--- config.mk ---
export PLATFORM = ihp-sg13g2
export DESIGN_NAME = in_service_control
export DESIGN_NICKNAME = d
export VERILOG_FILES = /design/src/rtl/in_service_control.sv
export SDC_FILE = /design/constraint.sdc
export NUM_CORES = 1
export LEC_CHECK = 0
export BUFFER_PORTS_ARGS = -buffer_cell sg13g2_buf_4
export CORE_MARGIN = 35
export CORE_UTILIZATION = 56
export DETAILED_ROUTE_END_ITERATION = 16
export PLACE_DENSITY = 0.88
export SYNTH_ARGS = -nofsm -noshare
export SYNTH_HDL_FRONTEND = slang
export SYNTH_SLANG_ARGS = --single-unit
--- constraint.sdc ---
create_clock -name clock -period 2 [get_ports clock]
set_input_delay 0.3 -clock clock [delete_from_list [all_inputs] [get_ports clock]]
set_output_delay 0.3 -clock clock [all_outputs]
set_load 0.005 [all_outputs]
--- src/rtl/in_service_control.sv ---
// In-service control for the PIC: runs the two-pulse INTA handshake, owns the ISR,
// EOI/rotation commands and the priority rotation state fed back to the resolver.
module in_service_control #(
  parameter logic [2:0] RESET_ROTATE   = 3'd7,
  parameter logic [2:0] SPURIOUS_LEVEL = 3'd7
) (
  input  logic       clock,
  input  logic       reset_n,
  input  logic [7:0] interrupt_from_priority_resolver,
  input  logic       inta_n,
  input  logic       auto_eoi,
  input  logic       ocw2_valid,
  input  logic [2:0] ocw2_cmd,
  input  logic [2:0] ocw2_level,
  output logic       int_out,
  output logic [7:0] in_service_register,
  output logic [7:0] highest_level_in_service,
  output logic [2:0] rotate,
  output logic [7:0] clear_interrupt_request,
  output logic [2:0] vector_level,
  output logic       vector_valid,
  output logic       ack_done
);

  typedef enum logic [1:0] {IDLE, WAIT2, ACK2} state_t;

  state_t     state_q, state_d;
  logic       inta_q;
  logic [7:0] isr_q, isr_d;
  logic [2:0] rotate_q, rotate_d;
  logic       aeoi_rot_q, aeoi_rot_d;
  logic [2:0] level_q, level_d;
  logic       spur_q, spur_d;
  logic [7:0] clr_q, clr_d;
  logic [2:0] vlevel_q, vlevel_d;
  logic       vvalid_q, vvalid_d;
  logic       ack_q, ack_d;

  logic       inta_fall, inta_rise;
  logic [7:0] hlis;
  logic [7:0] set_m, aclr, eclr;
  logic       arot, orot;
  logic [2:0] orot_lvl;

  // Lowest set bit wins; the resolver is expected to deliver one-hot anyway.
  function automatic logic [2:0] enc8(input logic [7:0] v);
    logic [2:0] e;
    e = 3'd0;
    for (int i = 7; i >= 0; i--)
      if (v[i]) e = 3'(i);
    return e;
  endfunction

  assign inta_fall = inta_q & ~inta_n;
  assign inta_rise = ~inta_q & inta_n;

  // Scan from rotate+1 (highest) round to rotate (lowest).
  always_comb begin
    logic       found;
    logic [2:0] idx;
    hlis  = '0;
    found = 1'b0;
    for (int k = 1; k <= 8; k++) begin
      idx = rotate_q + 3'(k);
      if (!found && isr_q[idx]) begin
        hlis[idx] = 1'b1;
        found     = 1'b1;
      end
    end
  end

  always_comb begin
    state_d  = state_q;
    level_d  = level_q;
    spur_d   = spur_q;
    clr_d    = '0;
    vlevel_d = vlevel_q;
    vvalid_d = vvalid_q;
    ack_d    = 1'b0;
    set_m    = '0;
    aclr     = '0;
    arot     = 1'b0;
    int_out  = 1'b0;
    case (state_q)
      IDLE: begin
        int_out = |interrupt_from_priority_resolver;
        if (inta_fall) begin
          if (|interrupt_from_priority_resolver) begin
            level_d = enc8(interrupt_from_priority_resolver);
            spur_d  = 1'b0;
            set_m   = 8'd1 << enc8(interrupt_from_priority_resolver);
            clr_d   = set_m;
          end else begin
            level_d = SPURIOUS_LEVEL;
            spur_d  = 1'b1;
          end
          state_d = WAIT2;
        end
      end
      WAIT2: begin
        if (inta_fall) begin
          vlevel_d = level_q;
          vvalid_d = 1'b1;
          state_d  = ACK2;
        end
      end
      ACK2: begin
        if (inta_rise) begin
          vvalid_d = 1'b0;
          ack_d    = 1'b1;
          state_d  = IDLE;
          if (auto_eoi && !spur_q) begin
            aclr = 8'd1 << level_q;
            arot = aeoi_rot_q;
          end
        end
      end
      default: state_d = IDLE;
    endcase
  end

  // OCW2 decode; EOI selection uses the pre-update ISR.
  always_comb begin
    eclr       = '0;
    orot       = 1'b0;
    orot_lvl   = rotate_q;
    aeoi_rot_d = aeoi_rot_q;
    if (ocw2_valid) begin
      case (ocw2_cmd)
        3'b001: eclr = hlis;
        3'b011: eclr = 8'd1 << ocw2_level;
        3'b101: begin
          eclr = hlis;
          if (|isr_q) begin
            orot     = 1'b1;
            orot_lvl = enc8(hlis);
          end
        end
        3'b111: begin
          eclr     = 8'd1 << ocw2_level;
          orot     = 1'b1;
          orot_lvl = ocw2_level;
        end
        3'b110: begin
          orot     = 1'b1;
          orot_lvl = ocw2_level;
        end
        3'b100:  aeoi_rot_d = 1'b1;
        3'b000:  aeoi_rot_d = 1'b0;
        default: ;
      endcase
    end
    // Set wins over any clear of the same bit; OCW2 rotation beats AEOI rotation.
    isr_d    = (isr_q & ~eclr & ~aclr) | set_m;
    rotate_d = orot ? orot_lvl : (arot ? level_q : rotate_q);
  end

  always_ff @(posedge clock or negedge reset_n) begin
    if (!reset_n) begin
      state_q    <= IDLE;
      inta_q     <= 1'b1;
      isr_q      <= '0;
      rotate_q   <= RESET_ROTATE;
      aeoi_rot_q <= 1'b0;
      level_q    <= '0;
      spur_q     <= 1'b0;
      clr_q      <= '0;
      vlevel_q   <= '0;
      vvalid_q   <= 1'b0;
      ack_q      <= 1'b0;
    end else begin
      state_q    <= state_d;
      inta_q     <= inta_n;
      isr_q      <= isr_d;
      rotate_q   <= rotate_d;
      aeoi_rot_q <= aeoi_rot_d;
      level_q    <= level_d;
      spur_q     <= spur_d;
      clr_q      <= clr_d;
      vlevel_q   <= vlevel_d;
      vvalid_q   <= vvalid_d;
      ack_q      <= ack_d;
    end
  end

  assign in_service_register      = isr_q;
  assign highest_level_in_service = hlis;
  assign rotate                   = rotate_q;
  assign clear_interrupt_request  = clr_q;
  assign vector_level             = vlevel_q;
  assign vector_valid             = vvalid_q;
  assign ack_done                 = ack_q;

endmodule

==> impl_metrics.json, run 1 <==
{
  "rr_worst_depth": 14,
  "cp.arrival_ps": 1900,
  "synth_fp_nets": 420,
  "p_int_w": 0.00258,
  "viasPerCell": 7.67,
  "yosysSeqAreaShare_pct": 28.4,
  "worstMarginPinSlew_ps": 401,
  "synth_common_cells": "nor2_1, o21ai_1, nand2_1",
  "max_slew_margin_pct": 84.0,
  "io_pins": 52,
  "dp_hpwl_mm": 12.7,
  "root_buffer": "buf_4",
  "synth.most_common_cell": "nor2_1",
  "cts_tree": "built",
  "min_period_over_period_pct": 110,
  "nFillCells": 386,
  "total_leakage_power_nw": 212,
  "tap_cells": 0,
  "ys_types": 39,
  "start_util_pct": 59.0,
  "clock_latency_ps": 220,
  "clock_power_share_pct": 7.1,
  "die_area_mm2": 0.0286,
  "regArea_mm2": 0.00158,
  "ys_ff_latch": 32,
  "ctsHtreeMaxLevel": 3,
  "dr_wl_metal3_mm": 7.38,
  "cts_num_sinks": 32,
  "grt_pass1_wl_mm": 24.7,
  "path_depth": 10,
  "yosys_warnings": 1,
  "die_w_um": 169,
  "whs_path_depth": 2,
  "fin_skew_ps": 9.56,
  "synth_area_leaders": "dfrbpq_1, o21ai_1, mux4_1, nor2_1, a21oi_1",
  "synth_ff_type": "dfrbpq_1",
  "ant_nets": 0,
  "grt_pass1_vias": 3547,
  "path_delay_family": "simple AND/OR/NAND/NOR gates",
  "utilization_pct": 74.2,
  "crit_path_frequent_cell": "buf_8",
  "avgSynthCellArea_um2": 13.8,
  "comb_power_share_pct": 65.2,
  "cts_buffer_depth": 2,
  "p_seq_share_pct": 27.7,
  "wl_metal2_mm": 7.86,
  "hp-class": "input pin to register",
  "violations": "setup timing",
  "crit_fanout": 8,
  "drive_above_1_share_pct": 23.8,
  "route.vias.total": 4066,
  "drv_slew": 0,
  "endpoint_kind": "output pin",
  "wl_metal4_mm": 3.06,
  "drv_fanout": 0,
  "final_nets": 551,
  "final_cells": 530,
  "row_count": 25,
  "cp_data_required_time_ps": 1700,
  "syn_to_final_growth_pct": 25.6,
  "switching_share_pct": 42.4,
  "worstSetupPathType": "register to output pin",
  "cts_buffers": 9,
  "avgRoutedWirePerCell_um": 34.9,
  "yosys.area.top_type": "dfrbpq_1",
  "synthCells": 401,
  "clkTransAtPathRegs_ps": 40,
  "post_synth_instance_area_mm2": 0.00552,
  "multi_input_area_mm2": 0.00341,
  "die_h_um": 169,
  "antenna_found_initial": 0,
  "outcome": "finished, violations left",
  "switchingPower_w": 0.00190,
  "start_kind": "register",
  "p_per_area_mw_per_mm2": 646,
  "grt_overflow": 0,
  "drt-initial-drc-count": 515,
  "rsz0062_at_grt": "yes",
  "grt_max_degree": 9,
  "dp_cells": 474,
  "n_antenna_cell": 0,
  "track_usage_pct": 7.51,
  "core_area_mm2": 0.00934,
  "irDropWorstVdd_v": 0.00964,
  "first_pass_iters": 4,
  "fmax_ghz": 0.455,
  "critPathBufInv": 4,
  "finalWorstSetupSlack_ps": -197,
  "slowest_delay_ps": 240,
  "min_period_ps": 2200,
  "hold_viol_final": 0,
  "post-route-drc-count": 0,
  "gp_congestion": 0.521,
  "setup_violations": 10,
  "io_buffers": 51,
  "cap_viol_max_count": 0,
  "power_w": 0.00448,
  "synth_top_area_share_pct": 28.4,
  "drt_wl_total_mm": 18.5,
  "slowest_stage": "mux4_1",
  "crit_chain": "buf_8 > mux2_2 > mux4_1 > buf_8 > nor3_2 > nand2_2 > nor2_1 > a221oi_1 > inv_1 > buf_4"
}
repair_timing:
action                                 CTS  global route
gates cloned                             0             0
hold buffers                             0             0
setup buffers                           22            25
setup endpoints to repair                8             8
gates resized for setup                 23            23
pin swaps                                8            14
endpoints found under the hold margin    0             0
path summary, 6_finish.rpt:
path	startpoint	slack [ps]	to
max in group asynchronous	reset_n	1150	in_service_register[3]
max reg2reg	rotate[1]	-60	rotate[2]
min in group asynchronous	reset_n	280	level_q[2]
max	rotate[1]	-200	highest_level_in_service[1]
min reg2reg	vector_level[2]	290	vector_level[2]
min	inta_n	220	inta_q
cells by family (layout without fill, tap and decap cells):
logic type | count (synthesis) | in the layout | synth area share, %
AOI/OAI and AO/OA | 94 | 94 | 17.4
xor gates and xnor gates | 1 | 1 | 0.263
buffers and inverters | 60 | 189 | 10.9
DFF | 32 | 32 | 28.4
muxes | 24 | 24 | 11.4
and+or+nand+nor | 190 | 190 | 31.6
state kept, by name (all words and copies together) (netlist names):
| register | cells |
|---|---|
| clear_interrupt_request | 8 |
| in_service_register | 8 |
| level_q | 3 |
| rotate | 3 |
| vector_level | 3 |
| state_q | 2 |
| ack_done | 1 |
| aeoi_rot_q | 1 |
| inta_q | 1 |
| spur_q | 1 |
| vector_valid | 1 |
per-layer routing:
layer / vias to the layer above / global-route usage (%) / share of wire (%)
Metal5: - / 0 / 1.2
Metal4: 42 / 1.24 / 17
Metal3: 458 / 10.9 / 40
Metal2: 1840 / 18.8 / 42
Metal1: 1726 / - / -
worst register-to-register path, stage by stage (launching register included):
cell and delay [ps]:
dfrbpq_2 210, buf_8 90, mux2_2 150, buf_1 80, mux2_1 140, or3_1 150, buf_4 120, buf_1 80
a21oi_1 70, a221oi_1 260, buf_1 140, buf_1 70, and2_1 110, nand4_1 180, nand3_1 90
power by group through the flow:
stage / combinational, W / sequential (W) / clock [W]
after floorplan: 0.00160 / 0.00116 / 0
after global placement: 0.00217 / 0.00123 / 0
after detailed placement: 0.00222 / 0.00124 / 0
after CTS: 0.00241 / 0.00123 / 0.000315
after global routing: 0.00302 / 0.00125 / 0.000345
final: 0.00292 / 0.00124 / 0.000318
stage by stage:
stage               TNS [ps]  worst slack [ps]  hold WS (ps)  instance area [µm²]
floorplan                  0               326           270                 5520
global placement           0              68.7           278                 6230
finish                 -1210              -197           215                 6930
global route           -1770              -265           208                 6930
CTS                    -17.1             -15.5           211                 6620
detailed placement         0              1.41           282                 6230
area by class of cell:
cell class / count / area share [%]
multi-input combinational: 309 / 49.1
timing repair buffer: 153 / 23.9
sequential: 32 / 22.8
inverter: 27 / 2.28
clock buffer: 9 / 1.88
layout by cell type (no fill, tap or decap), types with 4 or more instances in the layout:
cell       n
buf_1     74
buf_4     62
nor2_1    38
o21ai_1   38
nand2_1   32
dfrbpq_1  26
a21oi_1   24
inv_1     23
buf_2     18
nand2b_1  16
and2_1    14
a221oi_1  13
nand3_1   13
nor3_1    12
nor2b_1   11
nand4_1   11
nor4_1    11
mux4_1     9
mux2_2     8
a22oi_1    8
buf_8      8
mux2_1     7
a21o_1     6
dfrbpq_2   6
a21oi_2    5
or3_1      4
nand3b_1   4
Note: power is estimated with default switching activity, not from simulation.
==> inputs of run 2 (changes only) <==
ABC_CLOCK_PERIOD_IN_PS = 2000   (was not set)
SETUP_SLACK_MARGIN = 0.05   (was not set)
==> impl_metrics.json, run 2 (synthesized netlist as in run 1, its figures left out) <==
{
  "final_nets": 562,
  "die_w_um": 169,
  "wl_metal4_mm": 4.14,
  "cts_num_sinks": 32,
  "outcome": "finished, violations left",
  "fin_tns_setup_ps": -1600,
  "dp_hpwl_mm": 12.7,
  "core_area_mm2": 0.00934,
  "route.vias.total": 4358,
  "drv_fanout": 0,
  "ff2ff_setup_slack_ps": -80,
  "max_slew_margin_pct": 83.7,
  "avgRoutedWirePerCell_um": 37.7,
  "hold_viol_final": 0,
  "antenna_found_initial": 0,
  "dp_cells": 474,
  "grt_pass1_wl_mm": 27.0,
  "grt_overflow": 0,
  "cap_viol_max_count": 0,
  "nFillCells": 356,
  "hp-class": "input pin to register",
  "syn_to_final_growth_pct": 28.9,
  "drt-initial-drc-count": 831,
  "die_area_mm2": 0.0286,
  "setup_violations": 12,
  "cp_data_required_time_ps": 1700,
  "final_cells": 541,
  "ant_nets": 0,
  "row_count": 25,
  "post-route-drc-count": 0,
  "layout_commonest_cell": "buf_1",
  "reg2reg_to": "rotate[2]",
  "critPathLaunch": "rotate[1]",
  "gp_congestion": 0.521,
  "cts_tree": "built",
  "n_antenna_cell": 0,
  "rsz0062_at_grt": "yes",
  "crit_fanout": 6,
  "track_usage_pct": 8.21,
  "start_kind": "register",
  "finalWorstSetupSlack_ps": -268,
  "dr_wl_metal3_mm": 7.78,
  "first_pass_iters": 6,
  "r2r_start": "rotate[1]",
  "worstSetupPathType": "register to output pin",
  "fmax_ghz": 0.441,
  "drt_wl_total_mm": 20.4,
  "cp.arrival_ps": 1970,
  "cts_buffer_depth": 2,
  "drive_above_1_share_pct": 25.3,
  "grt_max_degree": 9,
  "min_period_ps": 2270,
  "total_leakage_power_nw": 210,
  "viasPerCell": 8.06,
  "p_per_area_mw_per_mm2": 670,
  "layout_common_cells": "buf_1, buf_4, o21ai_1, nor2_1, nand2_1",
  "endpoint_kind": "output pin",
  "rr_worst_depth": 14,
  "root_buffer": "buf_4",
  "wl_metal2_mm": 8.14,
  "tap_cells": 0,
  "io_buffers": 51,
  "io_pins": 52,
  "start_util_pct": 59.0,
  "grt_pass1_vias": 3747,
  "pre_cts_slack_ps": 1.41,
  "irDropWorstVdd_v": 0.0121,
  "clock_latency_ps": 220,
  "cts_buffers": 9,
  "endpoint": "highest_level_in_service[5]",
  "min_period_over_period_pct": 113,
  "worstMarginPinSlew_ps": 408,
  "drv_slew": 0,
  "violations": "setup timing",
  "clkTransAtPathRegs_ps": 40,
  "die_h_um": 169,
  "fin_skew_ps": 7.44,
  "ctsHtreeMaxLevel": 3
}
[run 2: cell types whose count changed in the layout (fill, tap and decap cells not counted), sizes merged]
cell  change
buf      +11
[run 2: what timing repair did]
item	4_1_cts	5_1_grt
endpoints found under the setup margin	11	10
resized for setup	34	34
setup buffers	40	19
pin swaps	17	24
hold buffers	0	0
[run 2: worst min path at each step]
stage | from | to | slack, ps | cells after the start
floorplan | vector_level[0] | vector_level[0] | 270 | 2
global placement | vector_level[2] | vector_level[2] | 280 | 2
detailed placement | vector_level[2] | vector_level[2] | 280 | 2
CTS | inta_n | inta_q | 210 | 2
global route | inta_n | inta_q | 210 | 2
finish | inta_n | inta_q | 220 | 2
[run 2: metal layers]
| metal | global-route usage [%] | part of all wire [%] |
|---|---|---|
| Metal3 | 11.7 | 38 |
| Metal4 | 2.07 | 20 |
| Metal2 | 20.1 | 40 |
| Metal5 | 0 | 1.6 |
[run 2: report_power, final]
part	internal [W]	switching, W
combinational	0.00146	0.00173
clock	0.000164	0.000156
sequential	0.00109	0.000161
[run 2: area by class of cell]
| class | count | area (µm²) | share of cell area [%] |
|---|---|---|---|
| clock buffer | 9 | 131 | 1.84 |
| sequential | 32 | 1580 | 22.3 |
| inverter | 27 | 161 | 2.27 |
| multi-input combinational | 309 | 3410 | 47.9 |
| timing repair buffer | 164 | 1830 | 25.7 |
[run 2: stage by stage]
step                      hold slack [ps]  utilization (%)  cell area, µm²  total power [W]
after floorplan                       270                -            5520          0.00275
after global placement                278             66.7            6230          0.00339
after detailed placement              282             66.7            6230          0.00346
after CTS                             211             73.0            6820          0.00411
after global routing                  207             76.1            7110          0.00487
final                                 216             76.1            7110          0.00476
[run 2: worst max-delay path, stage by stage, from the launching register on]
cell and delay, ps:
dfrbpq_2 210, buf_1 90, buf_8 100, buf_2 100
or2_1 120, a221oi_1 180, nor4_2 110, buf_2 130
a22oi_1 170, nor2_2 100, a221oi_1 190, buf_2 130
inv_2 40, buf_8 70
==> inputs of run 3 (changes only) <==
SETUP_SLACK_MARGIN = 0.02   (was 0.05)
==> impl_metrics.json, run 3 (synthesized netlist as in run 1, its figures left out) <==
{
  "outcome": "finished, violations left",
  "violations": "setup timing",
  "grt_pass1_vias": 3724,
  "total_leakage_power_nw": 216,
  "cts_tree": "built",
  "die_w_um": 169,
  "dp_hpwl_mm": 12.7,
  "grt_max_degree": 9,
  "post-route-drc-count": 0,
  "layout_common_cells": "buf_1, buf_4, o21ai_1, nor2_1, nand2_1",
  "antenna_found_initial": 0,
  "rsz0062_at_grt": "yes",
  "worstSetupPathType": "register to output pin",
  "utilization_pct": 73.2,
  "fin_skew_ps": 7.42,
  "finalWorstSetupSlack_ps": -162,
  "clock_latency_ps": 220,
  "track_usage_pct": 8.02,
  "start_util_pct": 59.0,
  "min_period_over_period_pct": 108,
  "setup_violations": 8,
  "min_period_ps": 2160,
  "whs_ps": 214,
  "core_area_mm2": 0.00934,
  "hp-class": "input pin to register",
  "gp_congestion": 0.521,
  "whs_path_depth": 2,
  "row_count": 25,
  "first_pass_iters": 5,
  "n_antenna_cell": 0,
  "postCtsHoldBufs": 0,
  "fin_tns_setup_ps": -787,
  "syn_to_final_growth_pct": 24.0,
  "wl_metal4_mm": 3.26,
  "dr_wl_metal3_mm": 7.30,
  "io_pins": 52,
  "root_buffer": "buf_4",
  "io_buffers": 51,
  "die_h_um": 169,
  "cts_buffers": 9,
  "drive_above_1_share_pct": 22.4,
  "route.vias.total": 3997,
  "fmax_ghz": 0.463,
  "rr_worst_depth": 12,
  "ant_nets": 0,
  "drt-initial-drc-count": 554,
  "wl_metal2_mm": 7.60,
  "grt_pass1_wl_mm": 26.5,
  "power_w": 0.00438,
  "endpoint_kind": "output pin",
  "worstMarginPinSlew_ps": 396,
  "p_per_area_mw_per_mm2": 640,
  "drt_wl_total_mm": 18.3,
  "final_nets": 547,
  "viasPerCell": 7.60,
  "cap_viol_max_count": 0,
  "layout_commonest_cell": "buf_1",
  "max_slew_margin_pct": 84.2,
  "hold_viol_final": 0,
  "cp.arrival_ps": 1860,
  "start_kind": "register",
  "cts_buffer_depth": 2,
  "clkTransAtPathRegs_ps": 40,
  "drv_slew": 0,
  "die_area_mm2": 0.0286,
  "avgRoutedWirePerCell_um": 34.8,
  "crit_fanout": 8,
  "tap_cells": 0,
  "irDropWorstVdd_v": 0.00560,
  "cp_data_required_time_ps": 1700,
  "cts_num_sinks": 32,
  "ctsHtreeMaxLevel": 3,
  "nFillCells": 392,
  "drv_fanout": 0,
  "grt_overflow": 0
}
==> run 3: cell count changes in the layout (fill, tap and decap cells not counted), moves of 3 or more <==
cell      before  now
inv_1         21   24
buf_4         56   62
inv_2          5    2
dfrbpq_2       9    5
buf_1         82   74
buf_2         19   16
buf_8         16    6
dfrbpq_1      23   27
==> run 3: layout make-up <==
cell class                 instances  area (µm²)  area share (%)
clock buffer                       9         131            1.91
inverter                          27         156            2.28
multi-input combinational        309        3390            49.5
sequential                        32        1580            23.0
timing repair buffer             149        1590            23.3
==> run 3: through the flow <==
| step | worst slack [ps] | instances | area (µm²) |
|---|---|---|---|
| global route | -217 | 526 | 6840 |
| global placement | 68.7 | 474 | 6230 |
| CTS | 6.43 | 519 | 6770 |
| detailed placement | 1.41 | 474 | 6230 |
| floorplan | 326 | 401 | 5520 |
| finish | -162 | 526 | 6840 |
==> run 3: critical path, stage by stage, from the launching register on <==
cell and delay, ps:
dfrbpq_2 220, buf_8 100, mux2_2 200, mux4_1 280, nor2_2 150, nand2_2 150, buf_1 110, nor2_1 100
a221oi_1 150, inv_1 70, buf_4 100
==> run 3: report_power, final <==
part | switching, W | internal, W
registers | 0.000160 | 0.00109
logic | 0.00154 | 0.00127
clock network | 0.000153 | 0.000164
total | 0.00185 | 0.00253
==> run 3: timing repair <==
item / 4_1_cts / 5_1_grt
pin swaps: 17 / 10
endpoints found under the setup margin: 9 / 10
resized for setup: 29 / 8
setup buffers: 36 / 7
==> run 3: worst paths after layout <==
check	endpoint	from	slack, ps
setup / recovery	highest_level_in_service[2]	rotate[1]	-160
hold / removal	inta_q	inta_n	210
setup reg to reg	rotate[2]	rotate[1]	40
hold reg to reg	vector_level[2]	vector_level[2]	290
max in group asynchronous	in_service_register[3]	reset_n	1180
min in group asynchronous	level_q[2]	reset_n	280
==> run 3: layer usage <==
layer	vias to the layer above	part of all wire [%]	GRT usage, %
Metal5	-	0.66	0
Metal1	1715	-	-
Metal4	32	18	1.27
Metal2	1771	42	20.1
Metal3	479	40	11.7
